==> config.mk <==
export PLATFORM = asap7
export DESIGN_NAME = dma_fifo_drain
export DESIGN_NICKNAME = d
export VERILOG_FILES = /design/src/rtl/dma_fifo_drain.sv
export SDC_FILE = /design/constraint.sdc
export NUM_CORES = 1
export LEC_CHECK = 0
export BUFFER_PORTS_ARGS = -buffer_cell BUFx2_ASAP7_75t_R
export CAP_MARGIN = 20
export CORE_ASPECT_RATIO = 2
export CORE_MARGIN = 0.5
export CORE_UTILIZATION = 35
export CORNER = BC
export CTS_BUF_LIST = BUFx4_ASAP7_75t_R BUFx8_ASAP7_75t_R
export DETAILED_ROUTE_END_ITERATION = 12
export PLACE_DENSITY = 0.56
export SYNTH_ARGS = -nofsm -noshare
export SYNTH_HDL_FRONTEND = slang
export SYNTH_SLANG_ARGS = --single-unit
==> constraint.sdc <==
# times in ps, capacitances in fF
create_clock -name rclk -period 290 [get_ports rclk]
set_input_delay 58 -clock rclk [delete_from_list [all_inputs] [get_ports rclk]]
set_output_delay 58 -clock rclk [all_outputs]
set_load 10 [all_outputs]
==> src/rtl/dma_fifo_drain.sv <==
// ============================================================================
//  Module      : dma_fifo_drain
//  Description : Read-side DMA engine; drains a FWFT FIFO into a valid/ready
//                destination write port with incrementing or fixed address.
//  Revision    : 1.0 - initial release
// ============================================================================
`default_nettype none

module dma_fifo_drain #(
   parameter int DATA_W = 32,
   parameter int ADDR_W = 32,
   parameter int LEN_W  = 16
) (
   input  logic              rclk,
   input  logic              rrst_n,
   input  logic              start,
   input  logic              abort,
   input  logic [ADDR_W-1:0] dst_addr,
   input  logic [LEN_W-1:0]  xfer_len,
   input  logic              addr_incr,
   input  logic              fifo_empty,
   input  logic [DATA_W-1:0] fifo_rd_data,
   output logic              fifo_rd_en,
   output logic              wr_valid,
   input  logic              wr_ready,
   output logic [ADDR_W-1:0] wr_addr,
   output logic [DATA_W-1:0] wr_data,
   output logic              busy,
   output logic              done,
   output logic              aborted,
   output logic [LEN_W-1:0]  words_done
);

   localparam logic [1:0] c_ST_IDLE  = 2'd0;
   localparam logic [1:0] c_ST_XFER  = 2'd1;
   localparam logic [1:0] c_ST_FLUSH = 2'd2;
   localparam logic [1:0] c_ST_DONE  = 2'd3;

   localparam logic [ADDR_W-1:0] c_ADDR_STEP = ADDR_W'(4);

   logic [1:0]        r_state;
   logic [1:0]        w_state_nxt;
   logic [ADDR_W-1:0] r_cur_addr;
   logic [LEN_W-1:0]  r_remaining;
   logic              r_incr;
   logic              r_abort_pend;
   logic              w_accept;
   logic              w_start_ok;

   assign w_accept   = wr_valid && wr_ready;
   assign w_start_ok = (r_state == c_ST_IDLE) && start;

   always_ff @(posedge rclk or negedge rrst_n) begin
      if (!rrst_n) begin
         r_state <= c_ST_IDLE;
      end else begin
         r_state <= w_state_nxt;
      end
   end

   always_comb begin
      w_state_nxt = r_state;
      case (r_state)
         c_ST_IDLE: begin
            if (start) begin
               w_state_nxt = (xfer_len != '0) ? c_ST_XFER : c_ST_DONE;
            end
         end
         c_ST_XFER: begin
            if ((r_remaining == '0) || abort) begin
               w_state_nxt = c_ST_FLUSH;
            end
         end
         c_ST_FLUSH: begin
            if (!wr_valid || w_accept) begin
               w_state_nxt = c_ST_DONE;
            end
         end
         default: w_state_nxt = c_ST_IDLE;
      endcase
   end

   always_comb begin
      fifo_rd_en = (r_state == c_ST_XFER) && !abort && (r_remaining != '0) &&
                   !fifo_empty && (!wr_valid || wr_ready);
      busy       = (r_state == c_ST_XFER) || (r_state == c_ST_FLUSH);
      done       = (r_state == c_ST_DONE);
   end

   always_ff @(posedge rclk or negedge rrst_n) begin
      if (!rrst_n) begin
         r_cur_addr   <= '0;
         r_remaining  <= '0;
         r_incr       <= 1'b0;
         r_abort_pend <= 1'b0;
         wr_valid     <= 1'b0;
         wr_addr      <= '0;
         wr_data      <= '0;
         aborted      <= 1'b0;
         words_done   <= '0;
      end else begin
         if (w_start_ok) begin
            r_cur_addr   <= {dst_addr[ADDR_W-1:2], 2'b00};
            r_remaining  <= xfer_len;
            r_incr       <= addr_incr;
            r_abort_pend <= 1'b0;
            aborted      <= 1'b0;
            words_done   <= '0;
         end

         // A pop while the held beat is accepted keeps wr_valid high for back-to-back beats.
         if (fifo_rd_en) begin
            wr_data     <= fifo_rd_data;
            wr_addr     <= r_cur_addr;
            wr_valid    <= 1'b1;
            r_cur_addr  <= r_cur_addr + (r_incr ? c_ADDR_STEP : '0);
            r_remaining <= r_remaining - 1'b1;
         end else if (w_accept) begin
            wr_valid <= 1'b0;
         end

         if (w_accept) begin
            words_done <= words_done + 1'b1;
         end

         // Abort with words still outstanding marks the transfer as cut short.
         if ((r_state == c_ST_XFER) && abort && (r_remaining != '0)) begin
            r_abort_pend <= 1'b1;
         end

         if ((r_state == c_ST_FLUSH) && (w_state_nxt == c_ST_DONE)) begin
            aborted <= r_abort_pend;
         end
      end
   end

endmodule

`default_nettype wire

==> impl_results.md, run 1 <==
* CP Capture Type: output port
* Floorplan core area at around 280 sq um
* Synthesis Warnings at 1
* Vias in the first global route at 7381
* Asr flop ratio synth at 100%
* Syn Area/Cell at 0.137 sq um
* Share of the synthesized area in the top cell type at between 40% and 50%
* Number of top-level design ports at 172
* Largest net degree at the start of global routing at 57
* Count of standard-cell rows at 88
* Fraction of the mapped netlist area in compound gates at 22.3%
* Chip Width at 13.0 um
* Clock root cell: BUFx8
* Setup tns final at 0 ps
* RSZ-0062 raised after global routing: false
* Maximum number of buffers from clock root to sink at 2
* Setup slack of the most critical reg-to-reg path at ~26 ps
* Commonest cells in the synthesized netlist: INVx1, DFFASRHQNx1, AO21x1, AND2x2, OR3x1
* Pwr/cell area at a little under 30000 nW/um^2
* Post-synth top area cell: DFFASRHQNx1
* Effective utilization at floorplan at between 30% and 40%
* Synthesis-to-finish area growth at 27.1%
* Yosys reg bits at 130
* Total iterations of the first detailed-routing run at 4
* Layout cell share with drive strength beyond 1 at 33.7%
* Hold Crit Class: primary input to async pin
* Family of cells with the greatest summed delay on the critical path: simple AND/OR/NAND/NOR gates
* Clock transition at the registers of the reported paths at approximately 12 ps
* Critical Path Slowest Stage Cell: DFFASRHQNx1
* Depth of the CTS H-tree at 4
* Total CTS buffers at 17
* Post-route fraction of the period consumed by the critical path at 96.3%
* Detailed Route WL at around 2.5 mm
* Via count normalized by instance count at around 6.4
* Placement Cell Area at approximately 120 sq um
* Hold violation count in the final report at 0
* Antenna diode instance count at 0
* Clock tree from TritonCTS: done
* Min cycle time layout at around 280 ps
* GRT Util Overall at under 10%
* Post-DP HPWL at 1.83 mm
* Flip-flop cell with the highest count after synthesis: DFFASRHQNx1
* Leakage at ~60 nW
* Cells after synthesis at between 700 and 800
* Actual slew at the worst max-slew pin at 160 ps
* Top-count cell post-synth: INVx1
* Peak supply drop at 5240 uV
* Start-to-end type of the worst setup path: flip-flop to output port
* Antenna Violating Nets Remaining at 0
* Highest achievable clock rate at ~3600 MHz
* Remaining routing DRC violations at 0
* Number of hold-repair buffers added at the cts stage at 0
* Largest cells by area after synthesis: DFFASRHQNx1, AO21x1, INVx1, AND2x2, OR3x1
* First DRT Iteration DRCs at 138
* Worst Setup Start Kind: flip-flop
* Worst-Skew Late Latency at about 49 ps
* Via total after detailed routing at between 7000 and 8000
* Distinct cells, synth at 35
* Basic-gate share of the synthesized area counting and, or, nand and nor cells at between 10% and 20%
* Placer Congestion at between 0.5 and 0.6
* Sequential share of the synthesized area at ~49%
* Wirelength per Cell at between 2 and 2.5 um
* Worst clock skew on the final layout at 3.79 ps
* Post-synthesis instance area at slightly above 100 sq um
* Global-route wire length before repair at between 3 and 4 mm
* Worst slew slack as a fraction of its limit at around half
* Final setup violation count at 0
* Die Footprint at roughly 330 sq um
* Max-cap check violation count at 0
* Main combinational cell family by area after synthesis: compound AO/OA/AOI/OAI gates
* Total power after layout at approximately 3.8 mW
* Required time worst endpoint at about 230 ps
* Gr ovfl total at 0
* XOR/XNOR Fraction of Synth Area at less than 1%
* Crit path cell chain: AND4x1, AND4x2, OR2x2, INVx2, BUFx3
* Final std cell area, no fill at roughly 130 sq um
* CP arrival at between 200 and 250 ps
* Buffer and inverter count on the worst path at 2
* Critical path's largest stage delay at 48 ps
* Final net count at ~1100
* Number of clock sinks seen by CTS at 130
* Arithmetic-cell share of the synthesized area counting full adders, half adders and majority gates at 0%
* Filler Cells Inserted at around 1600
* IO Port Bufs at 167
* Vertical die dimension at 25.0 um
* Fin. max-slew vios at 0
* Outcome: completed
* Critical-path maximum fanout at 6
[where the power goes]
part	switching (mW)	internal (mW)	leakage (nW)
logic	1.26	0.704	41.7
registers	0.195	1.07	14.9
clock network	0.285	0.303	3.49
total	1.74	2.08	60.1
[registers in the layout (all words and copies together), names as in the netlist, 2 cells and up]
| signal | count |
|---|---|
| wr_data | 32 |
| r_cur_addr | 30 |
| wr_addr | 30 |
| r_remaining | 16 |
| words_done | 16 |
| r_state | 2 |
[layer usage]
layer	vias to the layer above	GRT usage, %	routed length, um
M6	0	0	0
M2	4348	20.1	880
M1	2970	-	-
M5	0	2.59	65
M3	458	21.3	1340
M7	-	0	0
M4	73	2.92	218
[final timing paths]
path                       cells after the start             end            start
max                                            5      fifo_rd_en  r_remaining[10]
min                                            1  r_remaining[6]           rrst_n
max reg2reg                                    5  r_cur_addr[24]    r_cur_addr[5]
min reg2reg                                    1     wr_addr[21]      wr_addr[21]
max in group asynchronous                      2     wr_data[14]           rrst_n
min in group rclk                              2          r_incr        addr_incr
[repair_timing]
| item | in CTS | in global routing |
|---|---|---|
| pin swaps | 2 | 1 |
| endpoints found under the setup margin | 1 | 1 |
| setup buffers | 4 | 4 |
| gates resized for setup | 2 | 0 |
[placed cells by master, fill, tap and decap left out, types with 4 or more instances in the layout]
cell type      n
NOR2x1        18
AND2x2        54
OAI22x1        6
AOI211x1       4
AO21x1        87
NAND2x1       12
AO32x1        23
OAI21x1       15
AND3x1        19
INVx2          6
BUFx3         29
OR4x1         15
AO221x1       11
TIEHIx1      130
BUFx2        165
INVx1        141
BUFx6f         6
DFFASRHQNx1  130
OA21x2        32
AOI21x1        9
BUFx8         18
OR5x1         11
OR2x2         15
OA211x2       11
AND4x1         9
OR3x1         46
[through the flow]
stage | instances | utilization [%] | hold slack [ps] | setup slack (ps)
finish | 1229 | 45.2 | 13.9 | 10.8
global route | 1229 | 45.2 | 17.9 | 2.95
CTS | 1225 | 45.1 | 19.1 | 0.420
detailed placement | 1189 | 43.5 | 38.8 | 28.8
global placement | 1189 | 43.5 | 39.2 | 29.4
floorplan | 864 | - | 37.3 | 27.5
[cell type report]
class | instances | area [sq um] | area share, %
clock buffers | 18 | 3.15 | 2.46
clock inverters | 14 | 1.08 | 0.841
inverters | 142 | 6.23 | 4.86
multi-input cells | 417 | 42.1 | 32.9
flip-flops and latches | 130 | 49.3 | 38.4
well taps | 176 | 5.13 | 4.00
tie cells | 132 | 5.77 | 4.50
repair buffers | 200 | 15.4 | 12.0
[cell families after synthesis]
logic type                Yosys count
buffers and inverters             185
other                               2
AOI/OAI and AO/OA                 208
DFF                               130
and+or+nand+nor                   205
xor gates and xnor gates            4
Power figures use the tool's default switching activity.
==> run 2, diff against run 1 <==
--- a/config.mk
+++ b/config.mk
@@ -9,11 +9,11 @@
 export CAP_MARGIN = 20
 export CORE_ASPECT_RATIO = 2
 export CORE_MARGIN = 0.5
-export CORE_UTILIZATION = 35
+export CORE_UTILIZATION = 28
 export CORNER = BC
 export CTS_BUF_LIST = BUFx4_ASAP7_75t_R BUFx8_ASAP7_75t_R
 export DETAILED_ROUTE_END_ITERATION = 12
-export PLACE_DENSITY = 0.56
+export PLACE_DENSITY = 0.47
 export SYNTH_ARGS = -nofsm -noshare
 export SYNTH_HDL_FRONTEND = slang
 export SYNTH_SLANG_ARGS = --single-unit
==> impl_results.md, run 2 (synthesis gave the netlist of run 1 again) <==
* Clk pwr share at 15.6% (+0.2 points)
* Detailed Route WL at 2.53 mm (+0.96%)
* Global-route wire length before repair at 3.95 mm (+2.3%)
* Start-to-end type of the worst setup path: flip-flop to output port
* Multi-input gate area in the final layout at 42.1 sq um (about the same)
* Regs by FF count: wr_data (32), r_cur_addr (30), wr_addr (30)
* Vertical die dimension at 27.8 um (+11%)
* IO Port Bufs at 167 (unchanged)
* Worst-Skew Late Latency at 48 ps (about the same)
* Post-DP HPWL at 1.83 mm (+0.28%)
* Gr ovfl total at 0 (unchanged)
* Largest register FFs at 32 (unchanged)
* Highest achievable clock rate at 3570 MHz (-0.33%)
* Maximum number of buffers from clock root to sink at 2 (unchanged)
* Worst setup margin at 9.88 ps (-0.927 ps)
* Wirelength per Cell at 2.02 um (-0.66%)
* Filler Cells Inserted at 1838 (+17%)
* Floorplan core area at 357 sq um (+26%)
* Pwr/cell area at 29700 nW/um^2 (-0.24%)
* Post-route fraction of the period consumed by the critical path at 96.6% (+0.32 points)
* Die Footprint at 402 sq um (+23%)
* Worst clock skew on the final layout at 2.78 ps (-1.01 ps)
* Largest net degree at the start of global routing at 42 (-26%)
* Worst Setup Start Kind: flip-flop
* Power dissipated by switching net loads at 1.70 mW (-2.0%)
* Synthesis-to-finish area growth at 27.9%
* Number of hold-repair buffers added at the cts stage at 0 (unchanged)
* CP Capture Type: output port
* Via count normalized by instance count at 6.37 (-0.21%)
* Number of top-level design ports at 172 (unchanged)
* Count of standard-cell rows at 99 (+13%)
* Worst slew slack as a fraction of its limit at 66.7% (+17 points)
* Worst setup slack before clock tree synthesis at 18.0 ps (-10.8 ps)
* Total iterations of the first detailed-routing run at 3 (-1)
* Number of clock sinks seen by CTS at 130 (unchanged)
* Vias in the first global route at 7501 (+1.6%)
* Final net count at 1127 (unchanged)
* Total CTS buffers at 17 (unchanged)
* Hold violation count in the final report at 0 (unchanged)
* Internal Power at 2.13 mW (+2.4%)
* Actual slew at the worst max-slew pin at 107 ps (-53.3 ps)
* GRT Util Overall at 7.78% (-1.9 points)
* Highest-count cells in the layout ignoring fill and taps: BUFx2, INVx1, DFFASRHQNx1, TIEHIx1, AO21x1
* RSZ-0062 raised after global routing: false
* Leakage at 60.3 nW (+0.33%)
* Peak supply drop at 4790 uV (-8.6%)
* Switching share of power at 44.5% (-1.1 points)
* Clock tree from TritonCTS: done
* First DRT Iteration DRCs at 200 (+45%)
* Placer Congestion at 0.543 (-1.0%)
* Min cycle time layout at 280 ps (+0.927 ps)
* Depth of the CTS H-tree at 4 (unchanged)
* CP arrival at 222 ps (about the same)
* Final setup violation count at 0 (unchanged)
* Setup tns final at 0 ps (unchanged)
* Combinational power share at 51.5% (about the same)
* Remaining routing DRC violations at 0 (unchanged)
* Max-cap check violation count at 0 (unchanged)
* Hold Crit Class: primary input to async pin
* Antenna Violating Nets Remaining at 0 (unchanged)
* Antenna diode instance count at 0 (unchanged)
* Worst slack on hold paths at 12.4 ps (-1.50 ps)
* Fin. max-slew vios at 0 (unchanged)
* Area taken by flip-flops and latches at 49.3 sq um (unchanged)
* Layout cell share with drive strength beyond 1 at 33.5% (-0.22 points)
* Clock root cell: BUFx8
* Via total after detailed routing at 7960 (+1.4%)
* Biggest register: wr_data
* Clock transition at the registers of the reported paths at 12 ps (about the same)
* Outcome: completed
* Required time worst endpoint at 232 ps (about the same)
* Effective utilization at floorplan at 28.3% (-7.3 points)
* Most common cell after layout, fill and taps aside: BUFx2
* Part of the power in registers at 32.9% (-0.3 points)
* Critical-path maximum fanout at 11 (+5)
* Chip Width at 14.4 um (+11%)
## run 2: cell types whose count changed in the layout (fill, tap and decap cells not counted), moves of 2 or more
cell    change
BUFx6f      +2
INVx2       -2
BUFx3       -3
INVx5       -3
INVx4       -2
BUFx4       +5
## run 2: area by class of cell
type	instances	area share [%]
Multi-Input combinational cell	417	32.7
Clock buffer	24	2.97
Sequential cell	130	38.2
Tap cell	198	4.48
Inverter	142	4.84
Timing Repair Buffer	200	12.1
Tie cell	132	4.48
Clock inverter	6	0.305
## run 2: metal layers
layer / GRT usage, % / wire, um / vias up / part of all wire, %
M5: 2.03 / 66 / 0 / 2.6
M4: 2.88 / 217 / 53 / 8.6
M7: 0 / 0 / - / 0
M3: 13.9 / 1120 / 442 / 44
M6: 0 / 0 / 0 / 0
M1: - / - / 2968 / -
M2: 19.8 / 1130 / 4497 / 45
## run 2: path summary, 6_finish.rpt
kind	start	end	slack, ps	cells past startpoint
min reg2reg	r_abort_pend	aborted	38	1
max reg2reg	words_done[4]	words_done[14]	37	5
max in group asynchronous	rrst_n	r_cur_addr[10]	205	2
min	rrst_n	wr_addr[20]	12	1
max	r_remaining[9]	fifo_rd_en	10	5
min in group rclk	addr_incr	r_incr	23	2
## run 2: power by group through the flow
stage	registers (mW)	clock network, mW	logic [mW]
finish	1.26	0.597	1.97
global route	1.28	0.634	2.05
CTS	1.26	0.612	1.97
detailed placement	1.29	0	1.94
global placement	1.28	0	1.93
floorplan	1.25	0	1.58
## run 2: worst max-delay path, stage by stage (launching register included)
cell and delay, ps:
DFFASRHQNx1 47, AND4x1 32, AND4x1 33, OR2x2 22
INVx3 14, BUFx4f 23
## run 2: through the flow
step / instances / utilization [%] / power, mW / cell area (sq um)
finish: 1249 / 36.2 / 3.83 / 129
global route: 1249 / 36.2 / 3.96 / 129
CTS: 1246 / 36.1 / 3.85 / 129
detailed placement: 1211 / 34.8 / 3.22 / 124
global placement: 1211 / 34.8 / 3.22 / 124
floorplan: 864 / - / 2.84 / 107
## run 2: timing repair
item / in CTS / in global routing
setup endpoints to repair: 1 / 1
setup buffers: 5 / 3
resized for setup: 2 / 1
cloned: 0 / 0
pin swaps: 1 / 0
==> run 3, diff against run 2 <==
--- a/config.mk
+++ b/config.mk
@@ -7,13 +7,15 @@
 export LEC_CHECK = 0
 export BUFFER_PORTS_ARGS = -buffer_cell BUFx2_ASAP7_75t_R
 export CAP_MARGIN = 20
+export CELL_PAD_IN_SITES_DETAIL_PLACEMENT = 2
+export CELL_PAD_IN_SITES_GLOBAL_PLACEMENT = 2
 export CORE_ASPECT_RATIO = 2
 export CORE_MARGIN = 0.5
 export CORE_UTILIZATION = 28
 export CORNER = BC
 export CTS_BUF_LIST = BUFx4_ASAP7_75t_R BUFx8_ASAP7_75t_R
 export DETAILED_ROUTE_END_ITERATION = 12
-export PLACE_DENSITY = 0.47
+export PLACE_DENSITY = 0.66
 export SYNTH_ARGS = -nofsm -noshare
 export SYNTH_HDL_FRONTEND = slang
 export SYNTH_SLANG_ARGS = --single-unit
==> impl_results.md, run 3 (synthesis gave the netlist of run 1 again) <==
* Start-to-end type of the worst setup path: flip-flop to output port
* IO Port Bufs at 167 (unchanged)
* Post-route non-filler standard cell count at 1252 (+0.24%)
* Worst slew slack as a fraction of its limit at 57.7% (-9.0 points)
* Depth of the CTS H-tree at 4 (unchanged)
* Biggest register: wr_data
* Detailed Route WL at 2.77 mm (+9.5%)
* Worst clock skew on the final layout at 5.19 ps (+2.41 ps)
* Synthesis-to-finish area growth at 28.2%
* CP arrival at 223 ps (about the same)
* Actual slew at the worst max-slew pin at 135 ps (+28.9 ps)
* First DRT Iteration DRCs at 155 (-23%)
* CP Capture Type: output port
* Total iterations of the first detailed-routing run at 4 (+1)
* Hold Crit Class: primary input to async pin
* Die Footprint at 402 sq um (unchanged)
* Total CTS buffers at 17 (unchanged)
* Count of standard-cell rows at 99 (unchanged)
* Required time worst endpoint at 232 ps (about the same)
* Final net count at 1128 (+0.089%)
* Floorplan core area at 357 sq um (unchanged)
* Share of the core filled with cells at 36.3% (+0.082 points)
* Final std cell area, no fill at 129 sq um (+0.23%)
* M2 Routed Length at 1.18 mm (+4.4%)
* Leakage at 60.5 nW (+0.43%)
* RSZ-0062 raised after global routing: false
* Antenna diode instance count at 0 (unchanged)
* Regs by FF count: wr_data (32), r_cur_addr (30), wr_addr (30)
* Number of clock sinks seen by CTS at 130 (unchanged)
* Vertical die dimension at 27.8 um (unchanged)
* Peak supply drop at 4760 uV (-0.72%)
* Placement Cell Area at 124 sq um (+0.17%)
* Post-DP HPWL at 1.99 mm (+8.5%)
* Number of top-level design ports at 172 (unchanged)
* Placer Congestion at 0.540 (-0.41%)
* Global-route wire length before repair at 4.32 mm (+9.2%)
* Fin. max-slew vios at 0 (unchanged)
* Antenna Violating Nets Remaining at 0 (unchanged)
* Maximum number of buffers from clock root to sink at 2 (unchanged)
* Wirelength per Cell at 2.21 um (+9.2%)
* Most common cell after layout, fill and taps aside: BUFx2
* Outcome: completed
* Cells after DPL at 1214 (+0.25%)
* Detail Route M4 WL at 205 um (-5.5%)
* Layout cell share with drive strength beyond 1 at 34.1% (+0.57 points)
* Worst slack on hold paths at 16.0 ps (+3.57 ps)
* Critical-path maximum fanout at 14 (+3)
* Worst setup margin at 9.45 ps (-0.427 ps)
* Min cycle time layout at 281 ps (+0.427 ps)
* Clock transition at the registers of the reported paths at 12 ps (about the same)
* Setup tns final at 0 ps (unchanged)
* Worst-Skew Late Latency at 51 ps (+3 ps)
* Clock tree from TritonCTS: done
* Final setup violation count at 0 (unchanged)
* Worst Setup Start Kind: flip-flop
* Via count normalized by instance count at 6.52 (+2.3%)
* Largest register FFs at 32 (unchanged)
* Total power after layout at 3.87 mW (+1.0%)
* Routed length on M3 at 1.30 mm (+16%)
* Vias in the first global route at 8061 (+7.5%)
* Clock root cell: BUFx8
* Max-cap check violation count at 0 (unchanged)
* Via total after detailed routing at 8159 (+2.5%)
* Largest net degree at the start of global routing at 57 (+36%)
* GRT Util Overall at 8.52% (+0.74 points)
* Gr ovfl total at 0 (unchanged)
* Highest achievable clock rate at 3560 MHz (-0.15%)
* Chip Width at 14.4 um (unchanged)
* Remaining routing DRC violations at 0 (unchanged)
* Hold violation count in the final report at 0 (unchanged)
* Pwr/cell area at 29900 nW/um^2 (+0.82%)
* Effective utilization at floorplan at 28.3% (unchanged)
* Post-route fraction of the period consumed by the critical path at 96.7% (+0.15 points)
* Highest-count cells in the layout ignoring fill and taps: BUFx2, INVx1, DFFASRHQNx1, TIEHIx1, AO21x1
* Worst setup slack before clock tree synthesis at 15.2 ps (-2.82 ps)
[run 3: changes by cell type in the layout (fill, tap and decap cells not counted), sizes merged]
cell,delta
BUF,-1
INV,+4
[run 3: layout make-up]
class / instances / area (sq um)
repair buffers: 201 / 15.6
well taps: 198 / 5.77
flip-flops and latches: 130 / 49.3
clock buffers: 22 / 3.70
multi-input cells: 417 / 42.2
clock inverters: 10 / 0.700
inverters: 142 / 6.24
fillers: 2191 / 227
tie cells: 132 / 5.77
[run 3: routing by layer]
layer	part of all wire (%)	track usage, %
M7	0	0
M2	43	20.3
M5	3.2	2.43
M4	7.4	2.66
M3	47	16.5
M6	0	0
[run 3: worst max-delay path, cell delays in order, from the launching register on]
cell         delay, ps
DFFASRHQNx1         46
AND4x2              33
AND4x2              31
OR2x2               20
INVx3               15
BUFx6f              23
[run 3: final timing paths]
kind / cells after the start / slack, ps / startpoint / end
worst max-delay path: 5 / 9 / r_remaining[6] / fifo_rd_en
worst max register to register: 5 / 27 / r_cur_addr[3] / r_cur_addr[31]
max in group asynchronous: 2 / 194 / rrst_n / wr_addr[7]
worst min-delay path: 1 / 16 / rrst_n / words_done[12]
worst min register to register: 1 / 36 / r_abort_pend / aborted
min in group rclk: 3 / 20 / dst_addr[27] / r_cur_addr[27]
[run 3: power breakdown]
part	internal, mW	leakage, nW	total [mW]	switching, mW
sequential	1.07	14.9	1.26	0.186
combinational	0.719	42.0	2.00	1.28
clock	0.341	3.65	0.616	0.275
total	2.13	60.5	3.87	1.74
[run 3: timing repair]
item,in CTS,in global routing
gates cloned,0,0
resized for setup,4,4
setup endpoints to repair,1,1
hold buffers,0,0
setup buffers,6,0
